`config.mk`:
```
export PLATFORM = ihp-sg13g2
export DESIGN_NAME = fifo_word_serializer
export DESIGN_NICKNAME = d
export VERILOG_FILES = /design/src/rtl/fifo_word_serializer.sv
export SDC_FILE = /design/constraint.sdc
export NUM_CORES = 1
export LEC_CHECK = 0
export BUFFER_PORTS_ARGS = -buffer_cell sg13g2_buf_2
export CAP_MARGIN = 40
export CORE_AREA = 24 24 120 123
export DETAILED_ROUTE_END_ITERATION = 10
export DIE_AREA = 0 0 144 147
export GPL_TIMING_DRIVEN = 0
export PLACE_DENSITY = 0.8
export SLEW_MARGIN = 10
export SYNTH_ARGS = -nofsm -noshare
export SYNTH_HDL_FRONTEND = slang
export SYNTH_SLANG_ARGS = --single-unit
```
`constraint.sdc`:
```
create_clock -name clk -period 1.25 [get_ports clk]
set_input_delay 0.125 -clock clk [delete_from_list [all_inputs] [get_ports clk]]
set_output_delay 0.125 -clock clk [all_outputs]
set_load 0.03 [all_outputs]
```
`src/rtl/fifo_word_serializer.sv`:
```
// fifo_word_serializer
// Pops words from the read port of a FIFO_8Words instance and sends each word
// as a stream of bytes on a valid/ready interface. The FIFO head word is
// combinational, so a word is captured in the same cycle it is popped. When the
// next word is already waiting, it is reloaded on the last-byte transfer, so
// there is no idle cycle between words.
//
// Ports:
//   clk            rising-edge clock
//   reset          synchronous, active-high reset
//   fifoEmpty      FIFO empty flag
//   fifoReadData   FIFO head word, valid whenever fifoEmpty=0
//   fifoReadEnable pop strobe to the FIFO (combinational, gated by reset)
//   byteData       current output byte (registered)
//   byteValid      byteData valid (registered)
//   byteReady      downstream accepts byteData when byteValid && byteReady
//   busy           a word is in progress
//   wordsSent      count of fully transmitted words, wraps at 16 bits
//   byteParity     XOR of byteData (only when SERIALIZER_PARITY_EN is defined)
//
// Build option: define SERIALIZER_PARITY_EN to add the byteParity output.

module fifo_word_serializer #(
    parameter int unsigned WORD_WIDTH = 32,
    parameter int unsigned BYTE_WIDTH = 8,
    parameter bit          MSB_FIRST  = 1'b1
) (
    input  logic                  clk,
    input  logic                  reset,
    input  logic                  fifoEmpty,
    input  logic [WORD_WIDTH-1:0] fifoReadData,
    output logic                  fifoReadEnable,
    output logic [BYTE_WIDTH-1:0] byteData,
    output logic                  byteValid,
    input  logic                  byteReady,
    output logic                  busy,
    output logic [15:0]           wordsSent
`ifdef SERIALIZER_PARITY_EN
    ,
    output logic                  byteParity
`endif
);

    localparam int unsigned NUM_BYTES = WORD_WIDTH / BYTE_WIDTH;
    localparam int unsigned CNT_W     = (NUM_BYTES > 1) ? $clog2(NUM_BYTES) : 1;
    localparam logic [CNT_W-1:0] LAST_IDX = CNT_W'(NUM_BYTES - 1);

    typedef enum logic {
        IDLE = 1'b0,
        SEND = 1'b1
    } state_t;

    // Byte idx of a word in transmit order; shifts avoid variable part-selects.
    function automatic logic [BYTE_WIDTH-1:0] select_byte(
        input logic [WORD_WIDTH-1:0] word,
        input logic [CNT_W-1:0]      idx
    );
        logic [WORD_WIDTH-1:0] shifted;
        if (MSB_FIRST) begin
            shifted = word << (32'(idx) * BYTE_WIDTH);
            return shifted[WORD_WIDTH-1 -: BYTE_WIDTH];
        end else begin
            shifted = word >> (32'(idx) * BYTE_WIDTH);
            return shifted[BYTE_WIDTH-1:0];
        end
    endfunction

    state_t                  state_q, state_d;
    logic [WORD_WIDTH-1:0]   shift_q, shift_d;
    logic [CNT_W-1:0]        count_q, count_d;
    logic [BYTE_WIDTH-1:0]   data_q,  data_d;
    logic                    valid_q, valid_d;
    logic [15:0]             sent_q,  sent_d;
    logic                    pop_c;

    // State and datapath registers
    always_ff @(posedge clk) begin
        if (reset) begin
            state_q <= IDLE;
            shift_q <= '0;
            count_q <= '0;
            data_q  <= '0;
            valid_q <= 1'b0;
            sent_q  <= '0;
        end else begin
            state_q <= state_d;
            shift_q <= shift_d;
            count_q <= count_d;
            data_q  <= data_d;
            valid_q <= valid_d;
            sent_q  <= sent_d;
        end
    end

    // Next-state, pop decision and next byte selection
    always_comb begin
        state_d = state_q;
        shift_d = shift_q;
        count_d = count_q;
        data_d  = data_q;
        valid_d = valid_q;
        sent_d  = sent_q;
        pop_c   = 1'b0;

        unique case (state_q)
            IDLE: begin
                if (!fifoEmpty) begin
                    pop_c   = 1'b1;
                    shift_d = fifoReadData;
                    count_d = '0;
                    data_d  = select_byte(fifoReadData, '0);
                    valid_d = 1'b1;
                    state_d = SEND;
                end
            end
            SEND: begin
                // byteValid is always high here, so byteReady alone marks a transfer
                if (byteReady) begin
                    if (count_q != LAST_IDX) begin
                        count_d = count_q + CNT_W'(1);
                        data_d  = select_byte(shift_q, count_q + CNT_W'(1));
                    end else begin
                        sent_d = sent_q + 16'd1;
                        if (!fifoEmpty) begin
                            // Reload in the same cycle so words run back to back
                            pop_c   = 1'b1;
                            shift_d = fifoReadData;
                            count_d = '0;
                            data_d  = select_byte(fifoReadData, '0);
                        end else begin
                            valid_d = 1'b0;
                            state_d = IDLE;
                        end
                    end
                end
            end
            default: begin
                state_d = IDLE;
                valid_d = 1'b0;
            end
        endcase
    end

    assign fifoReadEnable = pop_c && !reset;
    assign byteData       = data_q;
    assign byteValid      = valid_q;
    assign busy           = (state_q == SEND);
    assign wordsSent      = sent_q;

`ifdef SERIALIZER_PARITY_EN
    logic parity_q;

    // Parity follows data_d, so it is held with byteData during stalls
    always_ff @(posedge clk) begin
        if (reset) begin
            parity_q <= 1'b0;
        end else begin
            parity_q <= ^data_d;
        end
    end

    assign byteParity = parity_q;
`endif

endmodule

```
Yosys cells after proc, flatten, opt, wreduce, memory -nomap -nowiden
Cells that the tools add are included.
Widths: inputs -> output; s select.
- $add $sub $neg: 2
- equality and inequality tests: 5
- shift-type cells: 1
- muxes and demuxes: 24
- bitwise gates (word level): 2
- reductions and logical operators: 5
- operators by type and width (operator ; number):
    $mux 32 ; 3
    $pmux 32 s2 ; 1
    $shl 32x5->32 ; 1
    $mux 8 ; 3
    $add 16x1->16 const B ; 1
    $pmux 8 s2 ; 1
    $ne 2x2->1 const B ; 5
    $mux 1 ; 9
    $mux 2 ; 3
    $pmux 1 s2 ; 3
    $pmux 2 s2 ; 1
    $reduce_and 4->1 ; 1
    $reduce_and 3->1 ; 1
    $add 2x1->2 const B ; 1
    $not 1->1 ; 2
    $reduce_and 2->1 ; 1
    $logic_and 1x1->1 ; 1
    $logic_not 1->1 ; 1
- register bits after elaboration: 60
- bits of input ports: 36
- output and inout port bits: 27

Longest topological paths before layout
Gate-level depths: netlist of run 1.
- depth in word-level cells: 5
- depth in mapped cells: 7

Worst setup path after synthesis of run 1
No wires, ideal clock.
- path type: reg-to-reg
- start: register sent_q[1] (netlist: wordsSent[1])
- end: register sent_q[15] (netlist: wordsSent[15])
- setup time: 0.122 ns
- arrival time: 1.158 ns
- setup slack: -0.030 ns
- stages on the path, launching flop included: 6
- path buffers: 1
- clock period less this slack: 1.280 ns
- cells stage by stage: dfrbpq_1 -> nand4_1 -> or3_1 -> buf_4 -> nor4_2 -> mux2_1
- cells in the longest elaborated chain, start to end: 1
- RTL lines (element ; line ; text):
    start: declaration ; 73 ; logic [15:0] sent_q, sent_d;
    start signal: assignment ; 91 ; sent_q <= sent_d;
    $add 16x1->16 ; 123 ; sent_d = sent_q + 16'd1;
No other way between the ends.
A chain may end at the register's enable or synchronous reset.

Final worst setup path of run 1
- start: register count_q[1]
- end: register data_q[3] (netlist: byteData[3])
- cells in the longest elaborated chain, start to end: 5
- elaborated cells on any way between the ends: 6
- RTL lines (element ; line ; text):
    start: declaration ; 70 ; logic [CNT_W-1:0] count_q, count_d;
    start signal: assignment ; 88 ; count_q <= count_d;
    $add 2x1->2 ; 121 ; data_d = select_byte(shift_q, count_q + CNT_W'(1));
    $shl 32x5->32 ; 60 ; shifted = word << (32'(idx) * BYTE_WIDTH);
    $mux 8 * ; 119 ; if (count_q != LAST_IDX) begin
    $mux 8 * ; 118 ; if (byteReady) begin
    $pmux 8 s2 * ; 105 ; unique case (state_q)
    end signal: assignment ; 89 ; data_q <= data_d;
    end: declaration ; 71 ; logic [BYTE_WIDTH-1:0] data_q, data_d;
Mark *: on every way between the ends. The rest lies on a longest branch, timed or not. The select of a mux whose other input is x is not followed.

==> metrics.yaml, run 1 <==
worst_setup_path:
  reg2reg_to: "byteData[3]$_SDFFE_PP0P_"
  critPathCaptureType: "register"
  crit_start: "count_q[1]$_SDFFE_PP0P_"
  crit_type: "register to register"
  start_kind: "register"
  critical-path-max-stage-delay_ns: 0.20
  reg2reg_depth: 8
  critPathRequiredTime_ns: 1.36
  cp_cell_sequence: "buf_1, buf_4, nand3_1, nand3_1, buf_1, buf_4, a22oi_1, a21oi_1"
  crit_fanout: 8
  slowest_stage: "dfrbpq_1"
  reg2reg_from: "count_q[1]$_SDFFE_PP0P_"
  path_buf_inv: 4
  r2r_setup_slack_ns: 0.05
  cp.arrival_ns: 1.30
  cp_top_family: "buffers and inverters"
global_routing:
  grt_first_pass_wirelength_um: 16600
  grt_pass1_vias: 2490
  antenna_found_initial: 0
  track_usage_pct: 6.76
  grt.overflow.total: 0
  grt_max_degree: 9
synth:
  synth_warnings: 1
  synthCells: 297
  post-synth-top-count-cell: "nand2_1"
  ys_ff_latch: 52
  synth_ff_type: "dfrbpq_1"
  synth_top_area_share_pct: 52.9
  ys_seq_area_share_pct: 52.9
  synth_common_cells: "nand2_1 (61), dfrbpq_1 (52), a21oi_1 (40)"
  synth_area_leaders: "dfrbpq_1 (53%), nand2_1 (9.2%), a21oi_1 (7.5%)"
  netlist_area_mm2: 0.00481
  yosysTopAreaCell: "dfrbpq_1"
  ys_types: 30
  syn_avg_cell_area_um2: 16.2
worst_hold_path:
  min_from: "fifoReadData[8]"
  hold_end: "shift_q[8]$_SDFFE_PP0P_"
  whs_path_depth: 3
  hp-class: "input pin to register"
final_layout:
  seq_area_mm2: 0.00256
  drive_above_1_share_pct: 21.9
  syn2layout_area_growth_pct: 28.8
  antennaDiodeCount: 0
  fin_util_pct: 68.3
  n_fill_cell: 470
  multi_input_area_mm2: 0.00206
  final_net_count: 479
timing:
  min_period_ns: 1.20
  period_share_pct: 95.9
  timing.fmax_mhz: 834
  finalHoldViolCount: 0
  clock_skew_ns: 0.00567
  slew_headroom_pct: 92.5
  rsz0062_at_grt: "true"
  holdWs_ns: 0.0569
  drv_fanout: 0
  slew_violations: 0
  tns_ns: 0
  setup_viol: 0
  worstMarginPinSlew_ns: 0.188
detailed_routing:
  vias_per_cell: 5.46
  wl_per_cell_um: 23.6
  drc: 0
  drtIter0Drc: 122
  ant_nets: 0
  vias: 2447
  postRouteWirelength_um: 10600
  first_pass_iters: 4
clock_tree:
  cts.sinks: 52
  cts_root_buf: "buf_4"
  clock_path_buffers: 2
  cts_buffers: 9
  cts_tree: "built"
  ctsHtreeMaxLevel: 3
  clkSlewWorstSetupHoldPaths_ns: 0.05
  clock_latency_ns: 0.23
pwr:
  p_per_area_mw_per_mm2: 540
  p_leak_nw: 206
  p_total_mw: 3.34
  peakVddDrop_v: 0.00779
die:
  n_tap_cell: 0
  core_region_area_mm2: 0.00907
  io_pins: 63
  fp.dieW_um: 144
  die_y_um: 147
  initial_core_util_pct: 53.1
  dieArea_mm2: 0.0212
  rows: 25
status:
  status: "finished, final reports clean"
place:
  dp_hpwl_um: 8370
  portBuffers: 61
  gp_congestion: 0.508
job:
  drv.max_cap_violation_count: 0
## where the power goes
part | internal, mW | switching (mW) | total, mW
combinational | 0.136 | 0.183 | 0.320
clock | 0.302 | 0.372 | 0.674
sequential | 2.33 | 0.0234 | 2.35
total | 2.76 | 0.579 | 3.34
## worst register-to-register path: stages, from the launching register on
cell	delay [ns]
dfrbpq_1	0.20
buf_1	0.11
buf_4	0.13
nand3_1	0.11
nand3_1	0.07
buf_1	0.11
buf_4	0.13
a22oi_1	0.10
a21oi_1	0.11
## repair_timing
action / CTS / global route
endpoints found under the setup margin: 31 / 27
pin swaps: 4 / 2
gates resized for setup: 12 / 18
setup buffers: 6 / 4
hold buffers: 0 / 0
## logic make-up (layout without fill, tap and decap cells)
kind of cell / after synthesis / after routing / synth area share, %
AO/OA/AOI/OAI: 53 / 53 / 10.6
AND/OR/NAND/NOR: 143 / 143 / 25.2
flip-flops: 52 / 52 / 52.9
other: 1 / 52 / 0.151
multiplexers: 9 / 9 / 3.39
XOR/XNOR: 11 / 11 / 3.32
buffers and inverters: 28 / 128 / 4.45
## flip-flops by register name (all words and copies together) (netlist names)
signal and cells:
count_q 2, busy 1, shift_q 24, byteValid 1, wordsSent 16, byteData 8
## cell type report
cell class	instances	area share [%]
buffer	18	2.58
clock buffer	12	2.46
clock inverter	4	0.351
inverter	8	0.703
multi-input combinational	216	33.2
sequential	52	41.3
tie	52	6.09
timing repair buffer	86	13.3
## layer usage
layer	part of all wire (%)	GRT usage, %	wire length, µm
Metal2	55	17.5	5850
Metal3	42	10.4	4470
Metal4	2.4	0	254
Metal5	0.038	0	4
## cell usage in the layout (no fill, tap or decap), drive strengths merged
| cell type | netlist | layout |
|---|---|---|
| nor2 | 19 | 19 |
| xor2 | 3 | 3 |
| inv | 8 | 12 |
| nor4 | 7 | 7 |
| xnor2 | 8 | 8 |
| and2 | 3 | 3 |
| a21o | 2 | 2 |
| nand3b | 1 | 1 |
| a21oi | 41 | 41 |
| buf | 20 | 116 |
| nand4 | 7 | 7 |
| nand2b | 10 | 10 |
| and4 | 1 | 1 |
| nand3 | 10 | 10 |
| or3 | 4 | 4 |
| a22oi | 3 | 3 |
| or2 | 2 | 2 |
| mux2 | 9 | 9 |
| a221oi | 2 | 2 |
| o21ai | 5 | 5 |
| tiehi | 1 | 52 |
| nand2 | 61 | 61 |
| nor3 | 10 | 10 |
| dfrbpq | 52 | 52 |
| nor2b | 8 | 8 |
## how the worst max path moves through the flow
stage / end / depth (start not counted)
after floorplan: wordsSent[15]$_SDFFE_PP0P_ / 6
after global placement: wordsSent[15]$_SDFFE_PP0P_ / 5
after detailed placement: wordsSent[14]$_SDFFE_PP0P_ / 6
after CTS: wordsSent[15]$_SDFFE_PP0P_ / 8
after global routing: byteData[3]$_SDFFE_PP0P_ / 8
final: byteData[3]$_SDFFE_PP0P_ / 8
## per-stage QoR
stage	area, µm²	std cells	setup WS [ns]
3_3_place_gp	5740	409	-0.0250
4_1_cts	6090	444	0.00692
5_1_grt	6200	448	-0.0446
2_1_floorplan	5190	348	0.0208
6_report	6200	448	0.0514
3_5_place_dp	5850	424	-0.226
Power figures use the tool's default switching activity.
==> run 2: changes to the inputs <==
--- a/config.mk
+++ b/config.mk
@@ -7,11 +7,11 @@
 export LEC_CHECK = 0
 export BUFFER_PORTS_ARGS = -buffer_cell sg13g2_buf_2
 export CAP_MARGIN = 40
-export CORE_AREA = 24 24 120 123
+export CORE_AREA = 24 24 121 124
 export DETAILED_ROUTE_END_ITERATION = 10
-export DIE_AREA = 0 0 144 147
+export DIE_AREA = 0 0 145 148
 export GPL_TIMING_DRIVEN = 0
-export PLACE_DENSITY = 0.8
+export PLACE_DENSITY = 0.78
 export SLEW_MARGIN = 10
 export SYNTH_ARGS = -nofsm -noshare
 export SYNTH_HDL_FRONTEND = slang
==> run 2 against run 1 <==
Critical path depth is 1 lower. Hold slack hardly changed. Non-clock buffer count is 6 higher. Global-route usage is 0.23 points lower. Critical endpoint is now fifoReadEnable.
==> metrics.yaml, run 2 (synthesis results as in run 1) <==
status:
  status: "finished, final reports clean"  # unchanged
timing:
  period_share_pct: 97.4  # was 95.9%
  rsz0062_at_grt: "true"  # unchanged
  min_period_ns: 1.22  # was 1.20 ns
  worstMarginPinSlew_ns: 0.214  # was 0.188 ns
  slew_headroom_pct: 91.5  # was 92.5%
  timing.fmax_mhz: 822  # was 834 MHz
  tns_ns: 0  # unchanged
  finalHoldViolCount: 0  # unchanged
  drv_fanout: 0  # unchanged
  clock_skew_ns: 0.0104  # was 0.00567 ns
  setup_viol: 0  # unchanged
  slew_violations: 0  # unchanged
worst_setup_path:
  critPathRequiredTime_ns: 1.12  # was 1.36 ns
  cp_top_family: "buffers and inverters"  # unchanged
  cp.arrival_ns: 1.09  # was 1.30 ns
  cp_cell_sequence: "buf_8, nand3_1, a21o_2, buf_8, buf_16, nor2_2, buf_8"  # was buf_1, buf_4, nand3_1, nand3_1, buf_1, buf_4, a22oi_1, a21oi_1
  crit_fanout: 6  # was 8
  start_kind: "register"  # unchanged
  crit_type: "register to output port"  # was register to register
  slowest_stage: "dfrbpq_1"  # unchanged
  critPathCaptureType: "output port"  # was register
  crit_top_cell: "buf_8"
  crit_cells: 7  # was 8
  critical-path-max-stage-delay_ns: 0.19  # was 0.20 ns
  reg2reg_depth: 8  # unchanged
  path_buf_inv: 4  # unchanged
clock_tree:
  cts_root_buf: "buf_4"  # unchanged
  cts_hold_buf: 0  # unchanged
  clock_path_buffers: 2  # unchanged
  ctsHtreeMaxLevel: 3  # unchanged
  cts_buffers: 9  # unchanged
  cts.sinks: 52  # unchanged
  cts_tree: "built"  # unchanged
  clkSlewWorstSetupHoldPaths_ns: 0.06  # was 0.05 ns
  clock_latency_ns: 0.23  # about the same
final_layout:
  drive_above_1_share_pct: 21.4  # was 21.9%
  design_area_mm2: 0.00627  # was 0.00620 mm²
  antennaDiodeCount: 0  # unchanged
  layout_common_cells: "buf_2 (68), nand2_1 (61), tiehi (52)"  # was buf_2 (67), nand2_1 (61), tiehi (52)
  final_common_cell: "buf_2"  # unchanged
  syn2layout_area_growth_pct: 30.3  # was 28.8%
  n_fill_cell: 475  # was 470
  multi_input_area_mm2: 0.00206  # unchanged
  largest_reg_flops: 24  # unchanged
  seq_area_mm2: 0.00256  # about the same
  instances_no_fill: 454  # was 448
  fin_util_pct: 68.5  # was 68.3%
  final_net_count: 485  # was 479
  top_register: "shift_q"  # unchanged
pwr:
  comb_power_share_pct: 9.9  # was 9.6%
  p_seq_share_pct: 70.0  # was 70.3%
  swShare_pct: 17.2  # was 17.3%
  p_total_mw: 3.35  # was 3.34 mW
  p_per_area_mw_per_mm2: 534  # was 540 mW/mm²
  peakVddDrop_v: 0.0219  # was 0.00779 V
  p_leak_nw: 209  # was 206 nW
  clkPwrFrac_pct: 20.1  # was 20.2%
  p_switching_mw: 0.578  # was 0.579 mW
  internal-power_mw: 2.78  # was 2.76 mW
detailed_routing:
  wl_per_cell_um: 22.8  # was 23.6 µm
  vias_per_cell: 5.35  # was 5.46
  drc: 0  # unchanged
  wl_metal3_um: 4490  # was 4470 µm
  wl_metal4_um: 293  # was 254 µm
  postRouteWirelength_um: 10400  # was 10600 µm
  metal2_length_um: 5580  # was 5850 µm
  first_pass_iters: 4  # unchanged
  vias: 2431  # was 2447
  drtIter0Drc: 180  # was 122
  ant_nets: 0  # unchanged
die:
  rows: 25  # unchanged
  dieArea_mm2: 0.0215  # was 0.0212 mm²
  n_tap_cell: 0  # unchanged
  initial_core_util_pct: 52.5  # was 53.1%
  core_region_area_mm2: 0.00916  # was 0.00907 mm²
  io_pins: 63  # unchanged
  die_y_um: 148  # was 147 µm
  fp.dieW_um: 145  # was 144 µm
place:
  portBuffers: 61  # unchanged
  postPlaceCellArea_mm2: 0.00585  # unchanged
  gp_congestion: 0.538  # was 0.508
  place_inst: 424  # unchanged
  dp_hpwl_um: 8150  # was 8370 µm
global_routing:
  grt_max_degree: 9  # unchanged
  antenna_found_initial: 0  # unchanged
  busiest_layer: "Metal2"  # unchanged
  metal3_usage_pct: 9.91  # was 10.4%
  grt.overflow.total: 0  # unchanged
  grt_pass1_vias: 2423  # was 2490
  grt_first_pass_wirelength_um: 15800  # was 16600 µm
  grt_use_metal2_pct: 17.1  # was 17.5%
  track_usage_pct: 6.53  # was 6.76%
  metal4_usage_pct: 0  # unchanged
worst_hold_path:
  hp-class: "input pin to register"  # unchanged
  whs_path_depth: 3  # unchanged
job:
  drv.max_cap_violation_count: 0  # unchanged
run 2: changes by cell type in the layout (fill, tap and decap cells not counted), sizes merged:
cell	previous run	this run
buf	116	122
run 2: per-layer routing:
layer | part of all wire [%] | vias up
Metal1 | - | 1308
Metal2 | 54 | 1058
Metal3 | 43 | 65
Metal5 | 0 | -
Metal4 | 2.8 | 0
run 2: repair_timing:
item | CTS | global route
setup endpoints to repair | 31 | 25
pin swaps | 4 | 7
setup buffers | 5 | 11
gates resized for setup | 18 | 14
run 2: per-stage QoR:
step / setup slack (ns) / hold slack [ns]
after floorplan: 0.0208 / 0.229
after global placement: -0.0179 / 0.286
after detailed placement: -0.206 / 0.290
after CTS: 0.000594 / 0.0473
after global routing: -0.0339 / 0.0263
final: 0.0328 / 0.0566
run 2: worst paths after layout:
kind / startpoint / endpoint / slack, ns
hold / removal: fifoReadData[0] / shift_q[0]$_SDFFE_PP0P_ / 0.06
setup reg to reg: count_q[0]$_SDFFE_PP0P_ / shift_q[12]$_SDFFE_PP0P_ / 0.05
setup / recovery: count_q[0]$_SDFFE_PP0P_ / fifoReadEnable / 0.03
hold reg to reg: shift_q[5]$_SDFFE_PP0P_ / shift_q[5]$_SDFFE_PP0P_ / 0.30
run 2: layout make-up:
| class | count | area share (%) |
|---|---|---|
| Inverter | 8 | 0.694 |
| Timing Repair Buffer | 92 | 14.2 |
| Clock inverter | 4 | 0.347 |
| Clock buffer | 12 | 2.43 |
| Multi-Input combinational cell | 216 | 32.8 |
| Sequential cell | 52 | 40.7 |
| Buffer | 18 | 2.72 |
| Tie cell | 52 | 6.02 |
run 2: power groups by stage:
stage          registers (mW)  clock network [mW]  logic (mW)
2_1_floorplan            2.40                   0       0.151
3_3_place_gp             2.38                   0       0.272
3_5_place_dp             2.38                   0       0.291
4_1_cts                  2.35               0.692       0.305
5_1_grt                  2.35               0.752       0.362
6_report                 2.35               0.674       0.331
run 2: worst reg2reg max path: stages (launching register included):
cell      delay [ns]
dfrbpq_1        0.19
buf_8           0.08
nand3_1         0.10
a21o_2          0.18
buf_1           0.13
buf_1           0.12
buf_2           0.13
nand2_1         0.07
a21oi_1         0.07
